===== src/rtl/music_pkg.sv =====
// Shared widths and constants for the song-playback blocks.
package music_pkg;

    localparam int NOTE_W             = 6;
    localparam int DUR_W              = 6;
    localparam int DEFAULT_NUM_VOICES = 4;

    localparam logic [NOTE_W-1:0] REST_NOTE = '0;

    typedef enum logic [1:0] {
        ACT_NONE,
        ACT_REST,
        ACT_LOAD,
        ACT_DROP
    } note_action_e;

endpackage


===== src/rtl/voice_picker.sv =====
// Round-robin free-voice search: first idle voice at or after 'start', wrapping.
module voice_picker
    import music_pkg::*;
#(
    parameter int NUM_VOICES = DEFAULT_NUM_VOICES,
    parameter int IDX_W      = $clog2(NUM_VOICES)
) (
    input  logic [NUM_VOICES-1:0] busy,
    input  logic [IDX_W-1:0]      start,
    output logic                  found,
    output logic [IDX_W-1:0]      index
);

    int               pos;
    logic [IDX_W-1:0] pos_idx;

    // Walk from the farthest offset back to the nearest so the nearest free voice wins.
    always_comb begin
        found   = 1'b0;
        index   = '0;
        pos     = 0;
        pos_idx = '0;
        for (int k = NUM_VOICES - 1; k >= 0; k--) begin
            pos     = (int'(start) + k) % NUM_VOICES;
            pos_idx = IDX_W'(pos);
            if (!busy[pos_idx]) begin
                found = 1'b1;
                index = pos_idx;
            end
        end
    end

endmodule


===== src/rtl/voice_allocator.sv =====
// Assigns incoming notes to free note-player voices in round-robin order.
// Define VOICE_STEAL_EN to reload the oldest voice when every voice is busy.
module voice_allocator
    import music_pkg::*;
#(
    parameter int NUM_VOICES = DEFAULT_NUM_VOICES,
    parameter int SEQ_W      = 8
) (
    input  logic                  clk,
    input  logic                  reset,
    input  logic                  play,
    input  logic                  new_note,
    input  logic [NOTE_W-1:0]     note,
    input  logic [DUR_W-1:0]      duration,
    input  logic [NUM_VOICES-1:0] voice_done,
    output logic [NUM_VOICES-1:0] load_voice,
    output logic [NOTE_W-1:0]     voice_note,
    output logic [DUR_W-1:0]      voice_duration,
    output logic [NUM_VOICES-1:0] voice_busy,
    output logic                  note_accepted,
    output logic                  note_dropped
);

    localparam int               IDX_W    = $clog2(NUM_VOICES);
    localparam logic [IDX_W-1:0] LAST_IDX = IDX_W'(NUM_VOICES - 1);

    logic [SEQ_W-1:0]      seq;
    logic [SEQ_W-1:0]      stamp [NUM_VOICES];
    logic [IDX_W-1:0]      last_alloc;

    logic [NUM_VOICES-1:0] avail_busy;
    logic [IDX_W-1:0]      start_idx;
    logic                  free_found;
    logic [IDX_W-1:0]      free_idx;
    logic [IDX_W-1:0]      oldest_idx;
    logic [SEQ_W-1:0]      oldest_age;
    logic [SEQ_W-1:0]      age;
    logic [IDX_W-1:0]      target_idx;
    logic [NUM_VOICES-1:0] target_onehot;
    note_action_e          action;

    // A voice finishing this cycle is already free for a note arriving this cycle.
    assign avail_busy = voice_busy & ~voice_done;
    assign start_idx  = (last_alloc == LAST_IDX) ? '0 : last_alloc + 1'b1;

    voice_picker #(
        .NUM_VOICES (NUM_VOICES),
        .IDX_W      (IDX_W)
    ) u_picker (
        .busy  (avail_busy),
        .start (start_idx),
        .found (free_found),
        .index (free_idx)
    );

    // Age is the modular distance back to the stamp; strict '>' keeps ties on the lowest index.
    always_comb begin
        oldest_idx = '0;
        oldest_age = '0;
        age        = '0;
        for (int i = 0; i < NUM_VOICES; i++) begin
            age = seq - stamp[i];
            if (age > oldest_age) begin
                oldest_age = age;
                oldest_idx = IDX_W'(i);
            end
        end
    end

    always_comb begin
        action     = ACT_NONE;
        target_idx = free_idx;
        if (new_note) begin
            if (!play) begin
                action = ACT_DROP;
            end else if (note == REST_NOTE) begin
                action = ACT_REST;
            end else if (free_found) begin
                action = ACT_LOAD;
            end else begin
`ifdef VOICE_STEAL_EN
                action     = ACT_LOAD;
                target_idx = oldest_idx;
`else
                action     = ACT_DROP;
`endif
            end
        end
    end

`ifndef VOICE_STEAL_EN
    logic unused_oldest;
    assign unused_oldest = ^oldest_idx;
`endif

    assign target_onehot = {{(NUM_VOICES-1){1'b0}}, 1'b1} << target_idx;

    always_ff @(posedge clk or negedge reset) begin
        if (!reset) begin
            load_voice     <= '0;
            voice_note     <= '0;
            voice_duration <= '0;
            voice_busy     <= '0;
            note_accepted  <= 1'b0;
            note_dropped   <= 1'b0;
            seq            <= '0;
            last_alloc     <= LAST_IDX;
            for (int i = 0; i < NUM_VOICES; i++) begin
                stamp[i] <= '0;
            end
        end else begin
            load_voice    <= '0;
            note_accepted <= (action == ACT_REST) || (action == ACT_LOAD);
            note_dropped  <= (action == ACT_DROP);
            voice_busy    <= avail_busy;
            if (action == ACT_LOAD) begin
                load_voice        <= target_onehot;
                voice_busy        <= avail_busy | target_onehot;
                voice_note        <= note;
                voice_duration    <= duration;
                stamp[target_idx] <= seq;
                seq               <= seq + 1'b1;
                last_alloc        <= target_idx;
            end
        end
    end

endmodule


===== config.mk =====
export PLATFORM = asap7
export DESIGN_NAME = voice_allocator
export DESIGN_NICKNAME = d
export VERILOG_FILES = /design/src/rtl/music_pkg.sv /design/src/rtl/voice_picker.sv /design/src/rtl/voice_allocator.sv
export SDC_FILE = /design/constraint.sdc
export NUM_CORES = 1
export LEC_CHECK = 0
export BUFFER_PORTS_ARGS = -buffer_cell BUFx4_ASAP7_75t_R
export CAP_MARGIN = 20
export CORE_MARGIN = 0.5
export CORE_UTILIZATION = 50
export CORNER = TC
export CTS_CLUSTER_DIAMETER = 30
export DETAILED_ROUTE_END_ITERATION = 7
export HOLD_SLACK_MARGIN = 12.0
export MAX_ROUTING_LAYER = M5
export PLACE_DENSITY = 0.89
export SETUP_SLACK_MARGIN = 10.0
export SLEW_MARGIN = 10
export SYNTH_ARGS = -nofsm -noshare
export SYNTH_HDL_FRONTEND = slang
export SYNTH_SLANG_ARGS = --single-unit
export TNS_END_PERCENT = 10

===== constraint.sdc =====
# times in ps, capacitances in fF
create_clock -name clk -period 362 [get_ports clk]
set_input_delay 36.2 -clock clk [delete_from_list [all_inputs] [get_ports clk]]
set_output_delay 36.2 -clock clk [all_outputs]
set_load 5 [all_outputs]

### After elaboration in Yosys (flattened, before gate mapping)

Index checks and enable logic that the tools add are counted.

* flip-flop bits (word level): 24
* input bits: 20
* output and inout bits: 22
* word-level logic and storage cells: 48

* $add $sub $neg: 4
* magnitude comparators: 4
* eq/ne operators: 4
* shift operators: 1
* multiplexer cells: 23
* bitwise operators: 3
* reductions and logical operators: 2

Operators by type and width (number)
* two-way mux 2 bit: 8
* < comparator 2 x 3 -> 1 bit (second input constant): 4
* two-way mux 1 bit: 9
* binary-select mux 1 bit (select 2 bit): 4
* two-way mux 4 bit: 2
* == test 2 bit (second input constant): 3
* logical NOT 6 bit: 1
* adder 2 x 1 -> 2 bit (second input constant): 2
* adder 2 bit (second input constant): 2
* bitwise AND 4 bit: 1
* NOT 4 bit: 1
* bitwise OR 4 bit: 1
* << shifter 1 x 2 -> 4 bit (first input constant): 1
* == test 2 x 1 -> 1 bit (second input constant): 1
* logical OR 1 bit: 1

### Depth between registers and ports, before layout

Gate-level depths: netlist (run 1).

* depth in word-level cells: 15
* mapped depth: 5
* depth with buffers taken out: 4

### Cells and area by module

From an unflattened synthesis (run 1), not the netlist that was laid out.

* cells, all modules: 116
* area, all modules: 16.927 um2

By module, submodules not included
* voice_allocator: instances 1, cells each 101, area an instance 15.542 um2, sequential area each 9.098 um2
* voice_picker: instances 1, cells each 15, area an instance 1.385 um2, sequential area each 0.000 um2

### Worst setup path before layout (run 1)

Ideal clock, no wire load.

* path type: flip-flop to flip-flop
* start point: register voice_busy[2]
* end point: register last_alloc[0]
* library setup time: 18.8 ps
* arrival: 244.1 ps
* data required time: 343.2 ps
* path slack: 99.0 ps
* stages on the path, launching flop included: 6
* path buffers: 1
* clock period less this slack: 263.0 ps
* path through: DFFASRHQNx1 OR4x1 OA221x2 INVx1 BUFx3 OA21x2

* longest elaborated chain between the ends: 12
* elaborated cells on any way between the ends: 22
* classes of those cells: 1 x eq/ne; 20 x mux; 1 x bitwise

RTL lines
* start: declaration: line voice_allocator.sv:19 `output logic [NUM_VOICES-1:0] voice_busy,`
* start signal: assignment: line voice_allocator.sv:115 `voice_busy <= avail_busy;`
* start signal: assignment: line voice_allocator.sv:118 `voice_busy <= avail_busy | target_onehot;`
* bitwise AND 4 bit *: line voice_allocator.sv:43 `assign avail_busy = voice_busy & ~voice_done;`
* binary-select mux 1 bit (select 2 bit): line voice_picker.sv:26 `if (!busy[pos_idx]) begin`
* two-way mux 1 bit (implied by the code): line voice_picker.sv:26
* two-way mux 1 bit (4 in a row): line voice_picker.sv:26
* two-way mux 1 bit: line voice_allocator.sv:78 `end else if (free_found) begin`
* two-way mux 2 bit: line voice_allocator.sv:76 `end else if (note == REST_NOTE) begin`
* two-way mux 2 bit: line voice_allocator.sv:74 `if (!play) begin`
* two-way mux 2 bit: line voice_allocator.sv:73 `if (new_note) begin`
* == test 2 bit: line voice_allocator.sv:116 `if (action == ACT_LOAD) begin`
* end signal: assignment: line voice_allocator.sv:123 `last_alloc <= target_idx;`
* end: declaration: line voice_allocator.sv:29 `logic [IDX_W-1:0] last_alloc;`

Mark *: on every way between the ends. The rest lies on a longest branch, timed or not. The select of a mux whose other input is x is not followed.
A chain may end at the register's enable or synchronous reset.

### Worst setup path after layout (run 1)

* start point: register voice_busy[2]
* end point: register voice_duration[2]

* longest elaborated chain between the ends: 12
* elaborated cells on any way between the ends: 18
* classes of those cells: 1 x eq/ne; 16 x mux; 1 x bitwise

RTL lines
* bitwise AND 4 bit *: line voice_allocator.sv:43
* binary-select mux 1 bit (select 2 bit): line voice_picker.sv:26
* two-way mux 1 bit (implied by the code): line voice_picker.sv:26
* two-way mux 1 bit (3 in a row): line voice_picker.sv:26
* two-way mux 1 bit *: line voice_picker.sv:26
* two-way mux 1 bit *: line voice_allocator.sv:78
* two-way mux 2 bit *: line voice_allocator.sv:76
* two-way mux 2 bit *: line voice_allocator.sv:74
* two-way mux 2 bit *: line voice_allocator.sv:73
* == test 2 bit *: line voice_allocator.sv:116
* end signal: assignment: line voice_allocator.sv:120 `voice_duration <= duration;`
* end: declaration: line voice_allocator.sv:18 `output logic [DUR_W-1:0] voice_duration,`

Marked as above.

==> impl_metrics.py, run 1 <==
metrics = {
    "finish": {
        "final_common_cell": "BUFx4",
        "area_delta_synth_final_pct": 42.9,
        "n_antenna_cell": 0,
        "final_layout_size_suffix_gt1_share_pct": 43.8,
        "n_fill_cell": 178,
        "finish.utilization_pct": 73.7,
        "final_cell_mix": "41 x BUFx4, 28 x INVx1, 24 x DFFASRHQNx1, 24 x TIEHIx1, 16 x AND2x2",
        "fin_nets": 213,
        "finish.instance_area_um2": 23.9,
    },
    "grt": {
        "grt_use_total_pct": 12.1,
        "grt_pass1_vias": 1270,
        "grt_first_pass_wirelength_um": 515,
        "grt_overflow": 0,
        "grt_max_degree": 23,
    },
    "pwr": {
        "switching_share_pct": 40.1,
        "p_clk_share_pct": 14.8,
        "power.density_nw_per_um2": 9610,
        "switchingPower_w": 0.0000921,
        "p_int_w": 0.000138,
        "p_seq_share_pct": 39.0,
        "p_comb_share_pct": 46.2,
        "ir_drop_v": 0.00511,
        "p_leak_nw": 17.1,
    },
    "yosys": {
        "synth_top_cell_area_share_pct": 54.4,
        "syn_inst": 117,
        "synth_top_area_cell": "DFFASRHQNx1",
        "yosysWarningCount": 1,
        "synth_area_leaders": "DFFASRHQNx1 54%, AND2x2 8.4%, INVx1 7.3%",
        "synth_cell_type_count": 20,
        "async_flop_share_pct": 100,
        "synth_seq_area_share_pct": 54.4,
        "ys.flop_type": "DFFASRHQNx1",
        "synth.avg_cell_area_um2": 0.143,
        "synth_seq_cells": 24,
        "syn_area_um2": 16.7,
    },
    "timing": {
        "fin_tns_setup_ps": 0,
        "max_freq_ghz": 3.23,
        "period_share_pct": 85.5,
        "fin_skew_ps": 2.98,
        "finalSetupViolCount": 0,
        "tightest_slew_ps": 98.2,
        "maxSlewHeadroom_pct": 69.3,
        "fin_crit_ps": 310,
        "finalHoldViolations": 0,
        "setup_ws_ps": 52.3,
        "rsz0062_at_grt": "no",
        "finalMaxSlewViolations": 0,
    },
    "setup_path": {
        "start_kind": "flop",
        "critPathArrivalTime_ps": 345,
        "critPathSlowestCell": "DFFASRHQNx1",
        "critPathMaxFanout": 19,
        "endpoint_kind": "flop",
        "path_cells": "OR4x1 -> OA221x2 -> INVx1 -> OA21x2",
        "path_class": "reg2reg",
        "slowest_delay_ps": 81,
        "cp_data_required_time_ps": 398,
    },
    "die": {
        "ios": 42,
        "start_util_pct": 51.6,
        "die_x_um": 6.79,
        "coreArea_um2": 32.5,
        "die_h_um": 6.79,
        "die_area_um2": 46.0,
        "row_count": 21,
    },
    "place": {
        "dp_hpwl_um": 247,
        "place_congestion": 0.532,
        "place_area_um2": 23.0,
        "dpl_worst_slack_ps": 59.0,
        "portBuffers": 41,
    },
    "routing": {
        "viasPerCell": 5.48,
        "first_iter_violations": 14,
        "first_pass_iters": 3,
        "wl_per_cell_um": 1.33,
        "postRouteAntennaNets": 0,
        "vias": 1283,
        "wirelength_um": 311,
        "drc": 0,
    },
    "cts": {
        "cts_made_buffers": 3,
        "cts-root-buf": "BUFx2",
        "h-tree-depth": 1,
        "clk-insertion-delay-late_ps": 49,
        "clkTransAtPathRegs_ps": 40,
        "cts.sinks": 24,
        "cts_tree": "built",
        "clk_path_buf_depth": 2,
    },
    "worst_hold_path": {
        "hp-class": "in2reg",
    },
    "run": {
        "cap_viol_max_count": 0,
    },
    "outcome": {
        "status": "finished clean",
    },
}
-- state kept, by name, indices dropped and copies added, names as in the netlist --
signal	flops
voice_duration	6
note_dropped	1
voice_busy	4
last_alloc	2
load_voice	4
note_accepted	1
voice_note	6
-- layout make-up --
type	instances	area [um^2]	area share [%]
Multi-Input combinational cell	62	6.20	25.9
Tap cell	42	1.22	5.12
Timing Repair Buffer	50	4.84	20.2
Inverter	28	1.22	5.12
Sequential cell	24	9.10	38.0
Tie cell	24	1.05	4.39
Clock inverter	1	0.0729	0.305
Clock buffer	3	0.219	0.914
-- critical path: cells and delay by family (launching register included) --
family	cells	cell delay [ps]
AO/OA/AOI/OAI	2	97
buffers and inverters	1	61
AND/OR/NAND/NOR	1	55
flip-flops	1	81
-- layer usage --
metal,up-vias,routed length [um],GRT usage [%]
M1,501,-,-
M2,671,101,19.6
M3,76,157,19.6
M4,35,27,2.51
M5,0,24,3.90
M6,0,0,-
M7,-,0,-
-- worst paths after layout --
check / startpoint / end / slack [ps] / depth (start not counted)
min in group asynchronous: reset / last_alloc[0]$_DFFE_PN1P_ / 21 / 4
max in group asynchronous: reset / voice_busy[2]$_DFF_PN0_ / 269 / 5
worst min register to register: voice_duration[1]$_DFFE_PN0P_ / voice_duration[1]$_DFFE_PN0P_ / 68 / 2
worst min-delay path: voice_done[3] / voice_busy[3]$_DFF_PN0_ / 15 / 3
worst max register to register: voice_busy[2]$_DFF_PN0_ / voice_duration[2]$_DFFE_PN0P_ / 52 / 4
worst max-delay path: voice_busy[2]$_DFF_PN0_ / voice_duration[2]$_DFFE_PN0P_ / 52 / 4
-- power groups by stage --
stage | combinational [W] | clock [W] | sequential [W]
after floorplan | 0.0000711 | 0 | 0.0000906
after global placement | 0.000103 | 0 | 0.0000916
after detailed placement | 0.000104 | 0 | 0.0000920
after CTS | 0.000106 | 0.0000342 | 0.0000896
after global routing | 0.000110 | 0.0000360 | 0.0000907
final | 0.000106 | 0.0000340 | 0.0000897
-- metrics by stage --
stage,total power (W),hold WS (ps),std cells
after floorplan,0.000162,9.53,140
after global placement,0.000195,48.6,221
after detailed placement,0.000196,49.1,221
after CTS,0.000230,13.6,234
after global routing,0.000237,13.3,234
final,0.000230,14.8,234
-- cell usage after synthesis (all sizes together) (3+ instances only) --
cell	number
OA211	3
AO32	3
DFFASRHQN	24
INV	28
OR2	6
OAI21	3
OA21	3
AND2	16
NOR2	4
AO21	13
OR4	3
-- kinds of logic after synthesis --
family / after synthesis / share of synthesized area, %
compound gates: 30 / 20.0
buf+inv: 30 / 8.36
flops: 24 / 54.4
other cells: 1 / 0.261
simple gates: 32 / 17.0
-- what timing repair did --
action	CTS	global route
gates resized for setup	0	0
endpoints found under the setup margin	0	0
hold endpoints to repair	28	0
hold buffers	9	0
setup buffers	0	0
Note: power is estimated with default switching activity, not from simulation.
==> run 2: changes to the inputs <==
--- a/config.mk
+++ b/config.mk
@@ -7,6 +7,7 @@
 export LEC_CHECK = 0
 export BUFFER_PORTS_ARGS = -buffer_cell BUFx4_ASAP7_75t_R
 export CAP_MARGIN = 20
+export CORE_ASPECT_RATIO = 0.9
 export CORE_MARGIN = 0.5
 export CORE_UTILIZATION = 50
 export CORNER = TC
==> run 2 against run 1 <==
Compared with the run above: cell area shrank 0.24%; wire length shrank 2.9%; non-clock buffer count is the same; first-iteration DRC count is the same; worst hold slack lost 1.7 ps; critical path type unchanged; sequential share of layout area grew 0.093 points; critical path depth is the same; core utilization shrank 0.64 points; maximum frequency shrank 2.0%; sequential power is essentially flat.
==> impl_metrics.py, run 2 (synthesized netlist as in run 1, its figures left out) <==
metrics = {
    "routing": {
        "viasPerCell": 5.61,
        "postRouteAntennaNets": 0,
        "vias": 1302,
        "first_iter_violations": 14,
        "wl_per_cell_um": 1.30,
        "first_pass_iters": 2,
        "drc": 0,
        "wirelength_um": 302,
    },
    "grt": {
        "grt_pass1_vias": 1248,
        "grt_overflow": 0,
        "grt_first_pass_wirelength_um": 506,
        "grt_max_degree": 24,
        "grt_use_total_pct": 11.4,
    },
    "timing": {
        "fin_crit_ps": 316,
        "max_freq_ghz": 3.17,
        "tightest_slew_ps": 101,
        "finalMaxSlewViolations": 0,
        "setup_ws_ps": 46.2,
        "maxSlewHeadroom_pct": 68.3,
        "period_share_pct": 87.2,
        "rsz0062_at_grt": "no",
        "finalHoldViolations": 0,
        "fin_tns_setup_ps": 0,
        "finalSetupViolCount": 0,
        "fin_skew_ps": 5.18,
    },
    "finish": {
        "final_common_cell": "BUFx4",
        "fin_nets": 213,
        "area_delta_synth_final_pct": 42.6,
        "final_cell_mix": "41 x BUFx4, 28 x INVx1, 24 x DFFASRHQNx1, 24 x TIEHIx1, 16 x AND2x2",
        "final_layout_size_suffix_gt1_share_pct": 43.8,
        "top_regs": "voice_duration x6, voice_note x6",
        "n_antenna_cell": 0,
    },
    "setup_path": {
        "crit_family": "compound AO/OA/AOI/OAI gates",
        "path_class": "reg2reg",
        "cp_num_buf_inv": 1,
        "path_cells": "OR4x1 -> OA221x2 -> INVx1 -> OA21x2",
        "critPathArrivalTime_ps": 350,
        "critPathMaxFanout": 19,
        "cp_data_required_time_ps": 396,
        "critPathSlowestCell": "DFFASRHQNx1",
        "start_kind": "flop",
        "slowest_delay_ps": 82,
        "endpoint_kind": "flop",
    },
    "place": {
        "dpl_worst_slack_ps": 57.2,
        "place_congestion": 0.535,
        "portBuffers": 41,
        "dp_hpwl_um": 230,
    },
    "cts": {
        "cts.sinks": 24,
        "clkTransAtPathRegs_ps": 42,
        "h-tree-depth": 1,
        "cts_tree": "built",
        "ctsResizeCount": 0,
        "cts_made_buffers": 3,
        "cts-root-buf": "BUFx2",
        "clk-insertion-delay-late_ps": 50,
        "clk_path_buf_depth": 2,
    },
    "pwr": {
        "ir_drop_v": 0.00224,
        "p_clk_share_pct": 14.7,
        "p_leak_nw": 17.1,
        "p_comb_share_pct": 46.2,
        "p_seq_share_pct": 39.0,
        "power.density_nw_per_um2": 9630,
        "switching_share_pct": 40.1,
        "p_int_w": 0.000138,
        "switchingPower_w": 0.0000921,
    },
    "outcome": {
        "status": "finished clean",
    },
    "die": {
        "die_x_um": 7.10,
        "row_count": 20,
        "die_h_um": 6.49,
        "start_util_pct": 51.3,
        "coreArea_um2": 32.7,
        "die_area_um2": 46.1,
        "ios": 42,
    },
    "worst_hold_path": {
        "hp-class": "in2reg",
    },
    "run": {
        "cap_viol_max_count": 0,
    },
}
==> run 2: cell type report <==
cell class / instances / area [um^2]
Tie cell: 24 / 1.05
Sequential cell: 24 / 9.10
Clock inverter: 1 / 0.0729
Inverter: 28 / 1.22
Clock buffer: 3 / 0.219
Tap cell: 40 / 1.17
Fill cell: 154 / 8.79
Multi-Input combinational cell: 62 / 6.20
Timing Repair Buffer: 50 / 4.84
==> run 2: metrics by stage <==
step                cells  utilization (%)  hold WS, ps  cell area [um^2]  total power [W]
finish                232             73.1         13.1              23.9         0.000230
global route          232             73.1         12.6              23.9         0.000238
CTS                   231             72.9         12.2              23.8         0.000230
detailed placement    219             70.2         49.4              22.9         0.000196
global placement      219             70.2         48.5              22.9         0.000195
floorplan             140                -         9.53              17.7         0.000162
==> run 2: repair_timing <==
item,4_1_cts,5_1_grt
hold buffers,8,1
setup buffers,0,0
endpoints found under the hold margin,27,1
==> run 2: worst reg2reg max path, stage delays in order (launching register included) <==
cell and delay [ps]:
DFFASRHQNx1 82, OR4x1 56, OA221x2 60, INVx1 63, OA21x2 40
==> run 2: path summary, 6_finish.rpt <==
kind	start	end	slack, ps	depth (start not counted)
setup / recovery	voice_busy[2]$_DFF_PN0_	voice_duration[2]$_DFFE_PN0P_	46	4
hold / removal	voice_done[3]	voice_busy[3]$_DFF_PN0_	13	3
setup reg to reg	voice_busy[2]$_DFF_PN0_	voice_duration[2]$_DFFE_PN0P_	46	4
hold reg to reg	voice_duration[1]$_DFFE_PN0P_	voice_duration[1]$_DFFE_PN0P_	67	2
max in group asynchronous	reset	last_alloc[0]$_DFFE_PN1P_	243	5
min in group asynchronous	reset	last_alloc[1]$_DFFE_PN1P_	16	4
==> run 2: power by group through the flow <==
stage | combinational [W] | sequential (W) | clock (W)
6_report | 0.000106 | 0.0000898 | 0.0000339
5_1_grt | 0.000111 | 0.0000907 | 0.0000361
4_1_cts | 0.000106 | 0.0000897 | 0.0000340
3_5_place_dp | 0.000104 | 0.0000920 | 0
3_3_place_gp | 0.000103 | 0.0000916 | 0
2_1_floorplan | 0.0000711 | 0.0000906 | 0
==> run 2: layer usage <==
metal	track usage [%]	routed length, um	up-vias
M1	-	-	501
M2	18.1	98	670
M3	18.0	155	99
M4	2.21	26	32
M5	4.83	22	0
M6	-	0	0
M7	-	0	-
